==> src/rtl/d5m_pkg.sv <==
// rtl/d5m_pkg.sv - shared D5M emulator/capture types and constants
// Contents: D5M_DW pixel width, pattern_t test patterns, state_t frame FSM
// states, decode_pattern() mapping the raw 2-bit select onto pattern_t.
package d5m_pkg;

    localparam int D5M_DW = 12;

    typedef enum logic [1:0] {
        PAT_GRAD  = 2'd0,
        PAT_CHECK = 2'd1,
        PAT_FLAT  = 2'd2
    } pattern_t;

    typedef enum logic [2:0] {
        ST_IDLE,
        ST_LEAD,
        ST_LINE,
        ST_HBLANK,
        ST_TRAIL
    } state_t;

    // Select value 3 has no pattern of its own and falls back to flat.
    function automatic pattern_t decode_pattern(input logic [1:0] sel);
        case (sel)
            2'd0:    return PAT_GRAD;
            2'd1:    return PAT_CHECK;
            default: return PAT_FLAT;
        endcase
    endfunction

endpackage

==> src/rtl/d5m_pixel_pattern.sv <==
// rtl/d5m_pixel_pattern.sv - combinational test-pattern pixel generator
// Ports:
//   pat  in  pattern_t      selected test pattern
//   col  in  D5M_DW         column index
//   row  in  D5M_DW         row index
//   pix  out D5M_DW         pixel value for (col, row)
module d5m_pixel_pattern
    import d5m_pkg::*;
(
    input  pattern_t            pat,
    input  logic [D5M_DW-1:0]   col,
    input  logic [D5M_DW-1:0]   row,
    output logic [D5M_DW-1:0]   pix
);

    localparam logic [D5M_DW-1:0] MID_GREY = {1'b1, {(D5M_DW-1){1'b0}}};

    always_comb begin
        pix = '0;
        case (pat)
            PAT_GRAD:  pix = col + row;
            // 8x8 checker squares: bit 3 toggles every 8 columns/rows.
            PAT_CHECK: pix = (col[3] ^ row[3]) ? '1 : '0;
            default:   pix = MID_GREY;
        endcase
    end

endmodule

==> src/rtl/d5m_frame_gen.sv <==
// rtl/d5m_frame_gen.sv - D5M sensor emulator producing FVAL/LVAL/pixel frames
// Ports:
//   clk         in   pixel clock
//   rst         in   synchronous active-high reset
//   start       in   single-cycle frame request (ignored while busy)
//   continuous  in   repeat frames back-to-back, sampled at end of frame
//   pattern     in   2-bit test pattern select (0 grad, 1 checker, 2/3 flat)
//   fval        out  frame valid
//   lval        out  line valid
//   d           out  12-bit pixel, zero when lval is low
//   busy        out  frame in progress
//   frame_done  out  one-cycle pulse in the final busy cycle
//   frame_cnt   out  completed frame count, wrapping
module d5m_frame_gen
    import d5m_pkg::*;
#(
    parameter int H_ACTIVE = 640,
    parameter int V_ACTIVE = 480,
    parameter int H_BLANK  = 16,
    parameter int FV_LEAD  = 4,
    parameter int FV_TRAIL = 8
) (
    input  logic                clk,
    input  logic                rst,
    input  logic                start,
    input  logic                continuous,
    input  logic [1:0]          pattern,
    output logic                fval,
    output logic                lval,
    output logic [D5M_DW-1:0]   d,
    output logic                busy,
    output logic                frame_done,
    output logic [15:0]         frame_cnt
);

    localparam logic [31:0] LEAD_LAST  = 32'(FV_LEAD - 1);
    localparam logic [31:0] LINE_LAST  = 32'(H_ACTIVE - 1);
    localparam logic [31:0] HBL_LAST   = 32'(H_BLANK - 1);
    localparam logic [31:0] TRAIL_LAST = 32'(FV_TRAIL - 1);
    localparam logic [31:0] ROW_LAST   = 32'(V_ACTIVE - 1);

    state_t              state, state_n;
    logic [31:0]         cnt, cnt_n;
    logic [31:0]         row, row_n;
    logic [D5M_DW-1:0]   col, col_n;
    pattern_t            pat_q, pat_n;
    logic [D5M_DW-1:0]   pix;
    logic                last_trail_n;

    // Outputs are registered from the *next* state/counters so every output
    // describes the cycle the FSM is entering; d and lval therefore move on
    // the same edge with no skew.
    d5m_pixel_pattern u_pix (
        .pat (pat_n),
        .col (col_n),
        .row (row_n[D5M_DW-1:0]),
        .pix (pix)
    );

    always_comb begin
        state_n = state;
        cnt_n   = cnt + 32'd1;
        row_n   = row;
        col_n   = col;
        pat_n   = pat_q;
        case (state)
            ST_IDLE: begin
                cnt_n = '0;
                if (start) begin
                    state_n = ST_LEAD;
                    pat_n   = decode_pattern(pattern);
                    row_n   = '0;
                    col_n   = '0;
                end
            end
            ST_LEAD: begin
                if (cnt == LEAD_LAST) begin
                    state_n = ST_LINE;
                    cnt_n   = '0;
                end
            end
            ST_LINE: begin
                col_n = col + 1'b1;
                if (cnt == LINE_LAST) begin
                    cnt_n   = '0;
                    state_n = (row < ROW_LAST) ? ST_HBLANK : ST_TRAIL;
                end
            end
            ST_HBLANK: begin
                if (cnt == HBL_LAST) begin
                    state_n = ST_LINE;
                    cnt_n   = '0;
                    row_n   = row + 32'd1;
                    col_n   = '0;
                end
            end
            ST_TRAIL: begin
                if (cnt == TRAIL_LAST) begin
                    cnt_n = '0;
                    if (continuous) begin
                        state_n = ST_LEAD;
                        pat_n   = decode_pattern(pattern);
                        row_n   = '0;
                        col_n   = '0;
                    end else begin
                        state_n = ST_IDLE;
                    end
                end
            end
            default: begin
                state_n = ST_IDLE;
                cnt_n   = '0;
            end
        endcase
        last_trail_n = (state_n == ST_TRAIL) && (cnt_n == TRAIL_LAST);
    end

    always_ff @(posedge clk) begin
        if (rst) begin
            state      <= ST_IDLE;
            cnt        <= '0;
            row        <= '0;
            col        <= '0;
            pat_q      <= PAT_GRAD;
            fval       <= 1'b0;
            lval       <= 1'b0;
            d          <= '0;
            busy       <= 1'b0;
            frame_done <= 1'b0;
            frame_cnt  <= '0;
        end else begin
            state      <= state_n;
            cnt        <= cnt_n;
            row        <= row_n;
            col        <= col_n;
            pat_q      <= pat_n;
            fval       <= state_n inside {ST_LEAD, ST_LINE, ST_HBLANK};
            lval       <= (state_n == ST_LINE);
            d          <= (state_n == ST_LINE) ? pix : '0;
            busy       <= (state_n != ST_IDLE);
            frame_done <= last_trail_n;
            if (last_trail_n) begin
                frame_cnt <= frame_cnt + 16'd1;
            end
        end
    end

endmodule

==> config.mk <==
export PLATFORM = asap7
export DESIGN_NAME = d5m_frame_gen
export DESIGN_NICKNAME = d
export VERILOG_FILES = /design/src/rtl/d5m_pkg.sv /design/src/rtl/d5m_pixel_pattern.sv /design/src/rtl/d5m_frame_gen.sv
export SDC_FILE = /design/constraint.sdc
export NUM_CORES = 1
export LEC_CHECK = 0
export CELL_PAD_IN_SITES_DETAIL_PLACEMENT = 0
export CELL_PAD_IN_SITES_GLOBAL_PLACEMENT = 1
export CORE_MARGIN = 1
export CORE_UTILIZATION = 31
export CORNER = TC
export DETAILED_ROUTE_END_ITERATION = 16
export DONT_BUFFER_PORTS = 1
export PLACE_DENSITY_LB_ADDON = 0.1
export SKIP_CTS_REPAIR_TIMING = 1
export SYNTH_ARGS = -nofsm -noshare
export SYNTH_HDL_FRONTEND = slang
export SYNTH_HIERARCHICAL = 1
export SYNTH_MINIMUM_KEEP_SIZE = 0
export SYNTH_SLANG_ARGS = --single-unit
export TNS_END_PERCENT = 50
==> constraint.sdc <==
# times in ps, capacitances in fF
create_clock -name clk -period 520 [get_ports clk]
set_clock_uncertainty 20 [all_clocks]
set_input_delay 26 -clock clk [delete_from_list [all_inputs] [get_ports clk]]
set_output_delay 26 -clock clk [all_outputs]
set_load 2 [all_outputs]
# ---- Yosys cells after proc, flatten, opt, wreduce, memory -nomap -nowiden
# Cells that the tools add are included.
# Widths: inputs -> output; s select.
dict set report totals {
  reg_bits 113
  input_bits 6
}
dict set report op_classes {
  add_sub_neg 5
  n_lt_le_gt_ge 1
  eq_ne 19
  muxes 30
  bitwise 2
  reduce_logical 9
}
# op count
set op_table {}
lappend op_table {{$mux 32} 8}
lappend op_table {{$pmux 32 s4} 1}
lappend op_table {{$pmux 32 s3} 1}
lappend op_table {{$add 32x1->32 const B} 2}
lappend op_table {{$eq 32x3->1 const B} 2}
lappend op_table {{$mux 12} 5}
lappend op_table {{$pmux 12 s4} 1}
lappend op_table {{$eq 32x10->1 const B} 1}
lappend op_table {{$eq 32x2->1 const B} 1}
lappend op_table {{$eq 32x4->1 const B} 1}
lappend op_table {{$lt 32x9->1 const B} 1}
lappend op_table {{$pmux 12 s2} 1}
lappend op_table {{$mux 3} 6}
lappend op_table {{$add 16x1->16 const B} 1}
lappend op_table {{$pmux 3 s5} 1}
lappend op_table {{$add 12x1->12 const B} 1}
lappend op_table {{$add 12x12->12} 1}
lappend op_table {{$eq 3x2->1 const B} 4}
lappend op_table {{$reduce_bool 3->1} 3}
lappend op_table {{$ne 2x2->1 const B} 4}
lappend op_table {{$pmux 2 s2} 2}
lappend op_table {{$eq 3x1->1 const B} 2}
lappend op_table {{$eq 3x3->1 const B} 2}
lappend op_table {{$mux 2} 3}
lappend op_table {{other kinds (9)} 11}

# ---- Longest topological paths before layout
# Gate-level depths: netlist of the first run.
dict set report depth {
  depth_word 7
  mapped_depth 17
  depth_no_buf 16
}

# ---- By module
# The synthesis of the first run kept the hierarchy.
# module n_inst cells_per_inst area_each_um2 seq_area_each_um2
set modules_own_cells {}
lappend modules_own_cells {d5m_frame_gen 1 736 92.525 32.951}
lappend modules_own_cells {d5m_pixel_pattern 1 93 10.527 0.000}

# ---- Worst setup path before layout of the first run
# OpenSTA, ideal clock, no wires.
dict set report synth_timing {
  kind {register -> register}
  start {register cnt[12]}
  end {register d[11]}
  arrival_ps 517.5
  setup_slack_ps -34.9
  path_stages_with_launch 17
  path_buffers 2
  period_less_slack_ps 554.9
  path_cell_list {DFFHQNx1 BUFx2 AND4x1 NAND2x1 OR5x1 OA21x2 NOR2x1 AOI21x1 AO32x1 BUFx2 XOR2x2 OA211x2 AO211x2 AO21x1 XNOR2x1 OA21x2 AND2x2}
}
dict set report synth_between {
  elab_chain_len 6
  word_cells_on_any_way 26
  cone_classes {add/sub: 1; eq/ne: 6; mux: 15; bitwise: 2; reduce/logical: 2}
}
# element line
set synth_rtl {}
lappend synth_rtl {{from (decl)} d5m_frame_gen.sv:43} ;# logic [31:0] cnt, cnt_n;
lappend synth_rtl {{from (signal assigned)} d5m_frame_gen.sv:133} ;# cnt <= cnt_n;
lappend synth_rtl {{$eq 32x3->1 / $eq 32x4->1 (equally long branches)} {d5m_frame_gen.sv:98, d5m_frame_gen.sv:90}}
lappend synth_rtl {{$mux 12 (on tied branches)} {d5m_frame_gen.sv:98, d5m_frame_gen.sv:90}}
lappend synth_rtl {{$pmux 12 s4 (*)} d5m_frame_gen.sv:66} ;# case (state)
lappend synth_rtl {{named net col_n[3]} d5m_frame_gen.sv:45} ;# logic [D5M_DW-1:0] col, col_n;
lappend synth_rtl {{branches (longest 2 deep; another with $add 12x12->12)} n/a}
lappend synth_rtl {{$pmux 12 s2 (*)} d5m_pixel_pattern.sv:20} ;# case (pat)
lappend synth_rtl {{named net pix[11]} d5m_frame_gen.sv:47} ;# logic [D5M_DW-1:0] pix;
lappend synth_rtl {{to (signal assigned)} d5m_frame_gen.sv:139} ;# d <= (state_n == ST_LINE) ? pix : '0;
lappend synth_rtl {{to (decl)} d5m_frame_gen.sv:30} ;# output logic [D5M_DW-1:0] d,
# Mark *: on every way through the listed nets, which the timed path passes. The select of a mux whose other input is x is not followed.
# A chain may end at the register's enable or synchronous reset.

# ---- Final worst setup path of the first run
dict set report layout_timing {
  start {register cnt[5]}
  end {register d[9]}
}
dict set report layout_between {
  word_cells_on_any_way 26
  cone_classes {add/sub: 1; eq/ne: 6; mux: 15; bitwise: 2; reduce/logical: 2}
}
# element line
set layout_rtl {}
lappend layout_rtl {{$eq 32x3->1 / $eq 32x4->1 (equally long branches)} {d5m_frame_gen.sv:98, d5m_frame_gen.sv:90}}
lappend layout_rtl {{$mux 12 (on tied branches)} {d5m_frame_gen.sv:98, d5m_frame_gen.sv:90}}
lappend layout_rtl {{$pmux 12 s4 (*)} d5m_frame_gen.sv:66}
lappend layout_rtl {{named net col_n[4]} d5m_frame_gen.sv:45}
lappend layout_rtl {{$add 12x12->12 (*)} d5m_pixel_pattern.sv:21} ;# PAT_GRAD: pix = col + row;
lappend layout_rtl {{$pmux 12 s2 (*)} d5m_pixel_pattern.sv:20}
lappend layout_rtl {{named net pix[9]} d5m_frame_gen.sv:47}
# Mark *: on every way through the listed nets, which the timed path passes. The rest lies on a longest branch. The select of a mux whose other input is x is not followed.

==> key figures, run 1 <==
Outcome
  – Status: finished, violations left
  – Failing checks: negative setup slack

Synthesis
  – Post-synth top area share: 0.320
  – Post-synth cell types: 42
  – Yosys reg bits: 113
  – Gate count of the mapped netlist: 829
  – Seq/Total Area, Yosys: 0.320
  – Syn_area_per_cell: 0.124 um^2
  – Cell taking the most area after synthesis: DFFHQNx1
  – Top-count cell post-synth: DFFHQNx1
  – Asr flop ratio synth: 0
  – Main area contributors after synthesis: DFFHQNx1, AND2x2, OR3x1
  – YS warnings: 33
  – Synthesized net count: 836
  – Top FF cell, synth: DFFHQNx1
  – Post-synth top cells: DFFHQNx1, AND2x2, INVx1, OR3x1, AND3x1
  – Synthesized area: 103 um^2

Setup path
  – Crit path launch type: flip-flop
  – Worst Path Required: 570 ps
  – Worst EP arrival: 572 ps
  – Setup Crit Path Kind: flip-flop to flip-flop
  – Worst-path maximum fanout: 8
  – Worst setup EP type: flip-flop

Final layout
  – Ratio of cells with drive above 1 in the final layout: 0.381
  – Antenna cells: 0
  – Fin cells: 1,083
  – Final nets: 943
  – Design area: 122 um^2
  – Area Growth Syn to Fin: 18.2%

Power
  – Max IR drop VDD: 1.73 mV
  – Leak: 133 nW
  – Power per Cell Area: 5320 mW/mm^2

CTS
  – TritonCTS clock tree: built
  – Clock sinks: 113
  – Root buf cell: BUFx4
  – CTS buffer count: 17
  – Clk buf depth: 2
  – Clk slew on worst S/H paths: 15 ps
  – H-tree levels: 4
  – Worst skew pair latency: 86 ps

Drt
  – Detailed Routing Iterations Pass 1: 3
  – M4 WL: 141 um
  – Routed wl M3: 1190 um
  – Residual DRC: 0
  – Initial drt markers: 164
  – DRT antenna net count: 0
  – Routed length per instance: 2.19 um
  – Wirelength, routed: 2370 um
  – DR vias: 7,734
  – Drt via density: 7.14
  – WL M2: 1010 um

Global route
  – Largest net degree at the start of global routing: 32
  – Vias in the first global route: 7,168
  – First-pass GRT wire length: 3700 um
  – Gr usage total: 0.0714
  – Total congestion overflow: 0

Die
  – Die area: 409 um^2
  – Row Count: 67
  – Die X: 20.2 um
  – Core area: 329 um^2
  – Starting Density: 0.313
  – # IOs: 38
  – Die height: 20.2 um

Timing
  – Fin crit period: 521 ps
  – Final TNS setup: -1.99 ps
  – Final setup vio count: 3
  – Least-Margin Pin Slew: 134 ps
  – Final WS setup: -1.22 ps
  – Fin crit share: 1.00
  – RSZ-0062 raised after global routing: yes
  – Slew HR: 0.581
  – Max Freq: 1920 MHz
  – Final hold viol count: 0
  – Final Max Slew Viols: 0

Placed design
  – Number of port buffers: 0
  – Placed Cells: 1,020
  – Hpwl dp: 1800 um
  – GP Congestion: 0.543
  – DP Area: 113 um^2

Min path
  – Hold Crit Class: primary input to flip-flop

Run
  – Max Cap Violations: 0
## cell usage in the layout (no fill, tap or decap), types with 17 or more instances in the layout
cell,count
AND2x2,69
AND3x1,62
AO21x1,45
BUFx10,20
BUFx2,22
BUFx3,101
DFFHQNx1,113
INVx1,67
NAND2x1,51
NOR2x1,17
OA21x2,21
OAI21x1,47
OR2x2,32
OR3x1,68
OR4x1,33
XOR2x2,28
## through the flow
step / util / setup WS [ps] / hold WS (ps) / total power, W
after CTS: 0.361 / -7.87 / -89.8 / 0.000650
after detailed placement: 0.343 / -7.14 / 3.84 / 0.000298
final: 0.370 / -1.22 / 2.42 / 0.000648
after global placement: 0.343 / -0.0305 / 3.50 / 0.000298
after floorplan: - / -16.0 / 32.2 / 0.000293
after global routing: 0.370 / -18.0 / 0.441 / 0.000663
## cell families after synthesis
group,count (synthesis),share of synthesized area
AOI/OAI and AO/OA,169,0.191
xor gates and xnor gates,43,0.0672
adders and majority gates,8,0.0109
buffers and inverters,108,0.0591
DFF,113,0.320
and+or+nand+nor,388,0.352
## per-layer routing
| metal | GRT usage | share of wire | up-vias |
|---|---|---|---|
| M6 | 0 | 0 | 0 |
| M5 | 0.0156 | 0.015 | 0 |
| M2 | 0.163 | 0.42 | 4299 |
| M1 | - | - | 3139 |
| M7 | 0 | 0 | - |
| M4 | 0.0229 | 0.059 | 25 |
| M3 | 0.145 | 0.50 | 271 |
## critical path, stage by stage, from the launching register on
cell      delay (ps)
DFFHQNx1          62
AND4x2            47
NAND2x1           10
OR5x1             54
OA21x2            32
NOR2x2            14
AOI21x1           25
AO21x1            29
OA21x2            29
XOR2x2            36
OA211x2           29
AO211x2           32
AO21x1            25
XOR2x1            22
AO21x2            21
AND2x2            19
## area by class of cell
class / instances / area (um^2)
clock buffers: 29 / 5.99
fillers: 1620 / 207
multi-input cells: 608 / 64.5
flip-flops and latches: 113 / 33.0
inverters: 68 / 2.99
well taps: 134 / 3.91
clock inverters: 3 / 0.219
repair buffers: 128 / 11.3
## registers in the layout (all words and copies together), names as in the netlist
register / flops
col: 12
fval: 1
frame_done: 1
cnt: 32
frame_cnt: 16
busy: 1
lval: 1
row: 32
state: 3
d: 12
pat_q: 2
## report_power, final
part / switching [W] / leakage [nW] / internal [W]
combinational: 0.0000194 / 99.0 / 0.0000129
clock: 0.000115 / 9.18 / 0.000240
sequential: 0.000000731 / 24.7 / 0.000260
## final timing paths
check | from | end | slack [ps] | cells past startpoint
max | cnt[5]$_SDFF_PP0_ | d[9]$_SDFF_PP0_ | -1 | 15
min | rst | cnt[19]$_SDFF_PP0_ | 2 | 5
max reg2reg | cnt[5]$_SDFF_PP0_ | d[9]$_SDFF_PP0_ | -1 | 15
min reg2reg | frame_cnt[9]$_SDFFE_PP0P_ | frame_cnt[9]$_SDFFE_PP0P_ | 38 | 1
(Power assumes the default switching activity.)
==> run 2, diff against run 1 <==
Settings changed: BUFFER_PORTS_ARGS set to -buffer_cell BUFx3_ASAP7_75t_R, DONT_BUFFER_PORTS 1 to not set.
==> run 2 against run 1 <==
  * Setup slack got worse by 3.2 ps
  * Count of clock-buffer cells in the layout fell by 2
  * Clock power down 3%
  * The run still ends with negative setup slack unresolved
  * Cell area up 0.68%
  * Critical path depth stayed put
  * Die area stayed put
  * Sequential share of layout area is 0.18 points lower
  * Core utilization up 0.25 points
  * Flip-flop and latch count is the same
  * Via count decreased by 0.63%
  * Maximum frequency decreased by 0.61%
==> key figures, run 2 (same netlist as run 1, synthesis figures left out) <==
Outcome
  – Status: finished, violations left
  – Failing checks: negative setup slack

Timing
  – Least-Margin Pin Slew: 138 ps (+4.21 ps)
  – RSZ-0062 raised after global routing: yes
  – Max Freq: 1910 MHz (-0.61%)
  – Slew HR: 0.567 (-0.0131)
  – Fin crit period: 524 ps (+3.21 ps)
  – Final WS setup: -4.43 ps (-3.21 ps)
  – Final setup vio count: 4 (+1)
  – Fin crit share: 1.01 (+0.00617)
  – Final hold viol count: 0 (unchanged)
  – Final Max Slew Viols: 0 (unchanged)

Final layout
  – Most frequent cells in the layout: BUFx3, DFFHQNx1, AND2x2, OR3x1, INVx1
  – Filler cell count: 1,621 (+0.062%)
  – Largest regs: cnt (32), row (32), frame_cnt (16)
  – Final nets: 955 (+1.3%)
  – Final design utilization: 0.373 (+0.00252)
  – Ratio of cells with drive above 1 in the final layout: 0.390 (+0.00813)
  – Area Growth Syn to Fin: 19.0%
  – Design area: 123 um^2 (+0.68%)
  – Antenna cells: 0 (unchanged)
  – Most common cell after layout, fill and taps aside: BUFx3

Setup path
  – Crit path launch type: flip-flop
  – Biggest cell delay along the critical path: 59 ps (-3 ps)
  – Setup Crit Path Kind: flip-flop to flip-flop
  – CP Buf/Inv Count: 0 (unchanged)
  – CP Cell Sequence: AND4x1, NAND2x1, OR5x1, OA21x2, NOR2x2, AOI21x1, AO21x1, OA21x2, XOR2x2, OA211x2, AO211x2, AO21x1, XNOR2x1, OA21x2, AND2x2
  – Cell mode on critical path: OA21x2
  – Worst-path maximum fanout: 8 (unchanged)
  – Worst setup EP type: flip-flop
  – Cell family with most CP delay: compound AO/OA/AOI/OAI gates
  – Worst EP arrival: 574 ps (+2 ps)
  – Slowest stage cell, crit path: DFFHQNx1
  – Worst Path Required: 569 ps (about the same)

Placed design
  – GP Congestion: 0.546 (+0.48%)
  – Hpwl dp: 1780 um (-0.62%)
  – DP Area: 115 um^2 (+2.4%)
  – Number of port buffers: 37 (+37)
  – Setup WS pre-CTS: -8.19 ps (-1.06 ps)

Die
  – Die area: 409 um^2 (unchanged)
  – Die height: 20.2 um (unchanged)
  – Starting Density: 0.313 (unchanged)
  – # IOs: 38 (unchanged)
  – Die X: 20.2 um (unchanged)
  – Row Count: 67 (unchanged)
  – Core area: 329 um^2 (unchanged)

Power
  – Leak: 135 nW (+1.8%)
  – Max IR drop VDD: 2.01 mV (+16%)
  – Power per Cell Area: 5200 mW/mm^2 (-2.3%)

Drt
  – DR vias: 7,685 (-0.63%)
  – Initial drt markers: 170 (+3.7%)
  – Routed length per instance: 2.15 um (-2.0%)
  – Residual DRC: 0 (unchanged)
  – Drt via density: 7.02 (-1.6%)
  – Wirelength, routed: 2350 um (-1.0%)
  – Detailed Routing Iterations Pass 1: 4 (+1)
  – DRT antenna net count: 0 (unchanged)

CTS
  – Clock sinks: 113 (unchanged)
  – TritonCTS clock tree: built
  – Root buf cell: BUFx4
  – Clk slew on worst S/H paths: 15 ps (about the same)
  – Worst skew pair latency: 84 ps (-2 ps)
  – H-tree levels: 4 (unchanged)
  – CTS buffer count: 17 (unchanged)
  – Clk buf depth: 2 (unchanged)

Global route
  – Largest net degree at the start of global routing: 34 (+6.3%)
  – Vias in the first global route: 7,052 (-1.6%)
  – Total congestion overflow: 0 (unchanged)
  – Gr usage total: 0.0696 (-0.00183)
  – First-pass GRT wire length: 3610 um (-2.3%)

Run
  – Max Cap Violations: 0 (unchanged)

Min path
  – Hold Crit Class: primary input to flip-flop
[run 2: changes by cell type in the layout (fill, tap and decap cells not counted), sizes merged]
cell,before,now
BUF,157,167
INV,71,72
[run 2: final timing paths]
check        slack, ps                        end                      start  depth (start not counted)
max                 -4           d[11]$_SDFF_PP0_         cnt[31]$_SDFF_PP0_                         15
min                  6         cnt[18]$_SDFF_PP0_                        rst                          4
max reg2reg         -4           d[11]$_SDFF_PP0_         cnt[31]$_SDFF_PP0_                         15
min reg2reg         38  frame_cnt[9]$_SDFFE_PP0P_  frame_cnt[9]$_SDFFE_PP0P_                          1
[run 2: worst reg2reg max path: cells and delay by family, from the launching register on]
family          cells  stage delay [ps]
xor+xnor            2               60
flops               1               59
compound gates      8              225
simple gates        5              147
[run 2: per-stage QoR]
stage / hold slack [ps] / setup TNS (ps) / std cells / total power (W)
2_1_floorplan: 32.2 / -94.2 / 829 / 0.000293
3_3_place_gp: 36.8 / -3.89 / 1051 / 0.000300
3_5_place_dp: 37.2 / -21.5 / 1051 / 0.000300
4_1_cts: -49.6 / -47.1 / 1082 / 0.000641
5_1_grt: 3.45 / -117 / 1094 / 0.000652
6_report: 5.65 / -9.73 / 1094 / 0.000637
[run 2: per-layer routing]
layer | wire, um | global-route usage | up-vias
M1 | - | - | 3161
M2 | 1020 | 0.164 | 4216
M3 | 1170 | 0.142 | 285
M4 | 125 | 0.0181 | 23
M5 | 28 | 0.0124 | 0
M6 | 0 | 0 | 0
M7 | 0 | 0 | -
[run 2: where the power goes]
| group | total (W) | internal (W) | switching, W | leakage, nW |
|---|---|---|---|---|
| clock network | 0.000344 | 0.000228 | 0.000116 | 8.80 |
| registers | 0.000261 | 0.000260 | 0.000000713 | 24.7 |
| logic | 0.0000324 | 0.0000130 | 0.0000193 | 102 |
| total | 0.000637 | 0.000501 | 0.000136 | 135 |
[run 2: cell type report]
type | count | area, um^2 | share of cell area
Multi-Input combinational cell | 608 | 64.4 | 0.525
Sequential cell | 113 | 33.0 | 0.269
Timing Repair Buffer | 140 | 12.5 | 0.102
Clock buffer | 27 | 5.63 | 0.0459
Tap cell | 134 | 3.91 | 0.0319
Inverter | 68 | 2.99 | 0.0244
Clock inverter | 4 | 0.321 | 0.00261
==> run 3, diff against run 2 <==
Settings changed: CORE_MARGIN 1 to not set, HOLD_SLACK_MARGIN set to 8.0, REMOVE_ABC_BUFFERS set to 1.
==> run 3 against run 2 <==
  * The run now ends clean
  * Critical path depth did not move
  * Non-clock buffer count rose by 14
  * First-iteration DRC count fell by 4.7%
  * Count of clock-buffer cells in the layout rose by 2
  * Register-to-register slack improved by 5 ps
  * Cell count rose by 1.4%
  * Global-route usage rose by 0.15 points
  * Hold slack improved by 3.7 ps
  * Maximum frequency rose by 0.91%
  * Flip-flop and latch count did not move
==> key figures, run 3 (same netlist as run 1, synthesis figures left out) <==
Timing
  – Least-Margin Pin Slew: 110 ps (-28.0 ps)
  – Final WS setup: 0.318 ps (+4.75 ps)
  – Final TNS setup: 0 ps (+9.73 ps)
  – Final Max Slew Viols: 0 (unchanged)
  – Fin crit share: 0.999 (-0.00913)
  – Fin crit period: 520 ps (-4.75 ps)
  – RSZ-0062 raised after global routing: yes
  – Max Freq: 1920 MHz (+0.91%)
  – Slew HR: 0.655 (+0.0874)
  – Final hold viol count: 0 (unchanged)
  – Final setup vio count: 0 (-4)

Die
  – Core area: 329 um^2 (unchanged)
  – Die X: 20.2 um (unchanged)
  – Starting Density: 0.313 (unchanged)
  – Die area: 409 um^2 (unchanged)
  – Die height: 20.2 um (unchanged)
  – Row Count: 67 (unchanged)
  – # IOs: 38 (unchanged)

Setup path
  – CP Buf/Inv Count: 0 (unchanged)
  – Worst-path maximum fanout: 8 (unchanged)
  – Worst setup EP type: flip-flop
  – R2r setup slk: 0.3 ps (+5 ps)
  – Worst EP arrival: 569 ps (-4 ps)
  – Cell family with most CP delay: compound AO/OA/AOI/OAI gates
  – Biggest cell delay along the critical path: 57 ps (-2 ps)
  – Crit path launch type: flip-flop
  – R2R cell count: 15 (unchanged)
  – Slowest stage cell, crit path: OR5x1
  – CP Cell Sequence: AND4x1, NAND2x1, OR5x1, OA21x2, NOR2x2, AOI21x1, AO21x1, OA21x2, XOR2x2, OA211x2, AO211x2, AO21x1, XNOR2x1, OA21x2, AND2x2
  – Setup Crit Path Kind: flip-flop to flip-flop
  – Critical path depth: 15 (unchanged)
  – Worst Path Required: 570 ps (about the same)
  – Cell mode on critical path: OA21x2

Global route
  – Largest net degree at the start of global routing: 33 (-2.9%)
  – Gr usage total: 0.0711 (+0.00146)
  – Routing usage on M2: 0.158 (-0.00560)
  – Routing usage on M3: 0.152 (+0.00976)
  – GR Util M4: 0.0186 (+0.000476)
  – Vias in the first global route: 7,460 (+5.8%)
  – Total congestion overflow: 0 (unchanged)
  – GRT Max-Usage Layer: M2
  – First-pass GRT wire length: 3730 um (+3.2%)

Drt
  – Routed length per instance: 2.13 um (-0.85%)
  – Drt via density: 7.02 (about the same)
  – Wirelength, routed: 2360 um (+0.51%)
  – Detailed Routing Iterations Pass 1: 4 (unchanged)
  – DR vias: 7,784 (+1.3%)
  – Initial drt markers: 162 (-4.7%)
  – Residual DRC: 0 (unchanged)
  – DRT antenna net count: 0 (unchanged)

Outcome
  – Status: finished clean

Placed design
  – GP Congestion: 0.566 (+3.6%)
  – Setup WS pre-CTS: -11.2 ps (-3.03 ps)
  – Hpwl dp: 1820 um (+2.0%)
  – Number of port buffers: 37 (unchanged)

Final layout
  – Final design utilization: 0.377 (+0.00456)
  – Final nets: 969 (+1.5%)
  – Ratio of cells with drive above 1 in the final layout: 0.397 (+0.00734)
  – Antenna cells: 0 (unchanged)
  – Most common cell after layout, fill and taps aside: BUFx3
  – Area Growth Syn to Fin: 20.5%
  – Most frequent cells in the layout: BUFx3, DFFHQNx1, OR3x1, AND2x2, INVx1
  – Largest regs: cnt (32), row (32), frame_cnt (16)

Min path
  – Worst hold path stage count: 7 (+3)
  – Hold Crit Class: primary input to flip-flop

Power
  – Leak: 138 nW (+2.1%)
  – Power per Cell Area: 5180 mW/mm^2 (-0.29%)
  – Max IR drop VDD: 2.45 mV (+22%)

CTS
  – Worst skew pair latency: 84 ps (about the same)
  – Clock sinks: 113 (unchanged)
  – TritonCTS clock tree: built
  – CTS buffer count: 17 (unchanged)
  – Root buf cell: BUFx4
  – H-tree levels: 4 (unchanged)
  – Clk slew on worst S/H paths: 14 ps (about the same)
  – Clk buf depth: 2 (unchanged)

Run
  – Max Cap Violations: 0 (unchanged)
==> run 3: worst paths after layout <==
path | from | to
setup / recovery | cnt[15]$_SDFF_PP0_ | d[11]$_SDFF_PP0_
hold / removal | pattern[0] | pat_q[0]$_SDFF_PP0_
setup reg to reg | cnt[15]$_SDFF_PP0_ | d[11]$_SDFF_PP0_
hold reg to reg | frame_cnt[9]$_SDFFE_PP0P_ | frame_cnt[9]$_SDFFE_PP0P_
==> run 3: tightest hold or removal path: cells and delay by family <==
| family | cells | cell delay [ps] |
|---|---|---|
| and+or+nand+nor | 2 | 30 |
| buffers and inverters | 4 | 57 |
| AOI/OAI and AO/OA | 1 | 12 |
==> run 3: area by class of cell <==
| type | instances | area [um^2] |
|---|---|---|
| tap | 134 | 3.91 |
| clock inverter | 3 | 0.219 |
| multi-input combinational | 608 | 64.5 |
| sequential | 113 | 33.0 |
| timing repair buffer | 154 | 13.7 |
| clock buffer | 29 | 5.89 |
| fill | 1660 | 205 |
| inverter | 68 | 2.99 |
==> run 3: layer usage <==
metal	wire length, um	part of all wire	up-vias
M1	-	-	3187
M2	990	0.42	4310
M3	1220	0.52	250
M4	111	0.047	37
M5	36	0.015	0
M6	0	0	0
M7	0	0	-
==> run 3: report_power, final <==
part	total, W	leakage (nW)	internal [W]	switching [W]
Combinational	0.0000337	104	0.0000136	0.0000200
Sequential	0.000261	24.7	0.000260	0.000000708
Clock	0.000349	9.01	0.000235	0.000114
==> run 3: through the flow <==
stage / std cells / power, W / cell area [um^2] / hold WS [ps]
after CTS: 1094 / 0.000646 / 123 / -51.0
after global routing: 1109 / 0.000657 / 124 / 9.50
after global placement: 1062 / 0.000300 / 116 / 37.5
final: 1109 / 0.000643 / 124 / 9.33
after detailed placement: 1062 / 0.000300 / 116 / 39.1
after floorplan: 789 / 0.000291 / 99.9 / 0.709
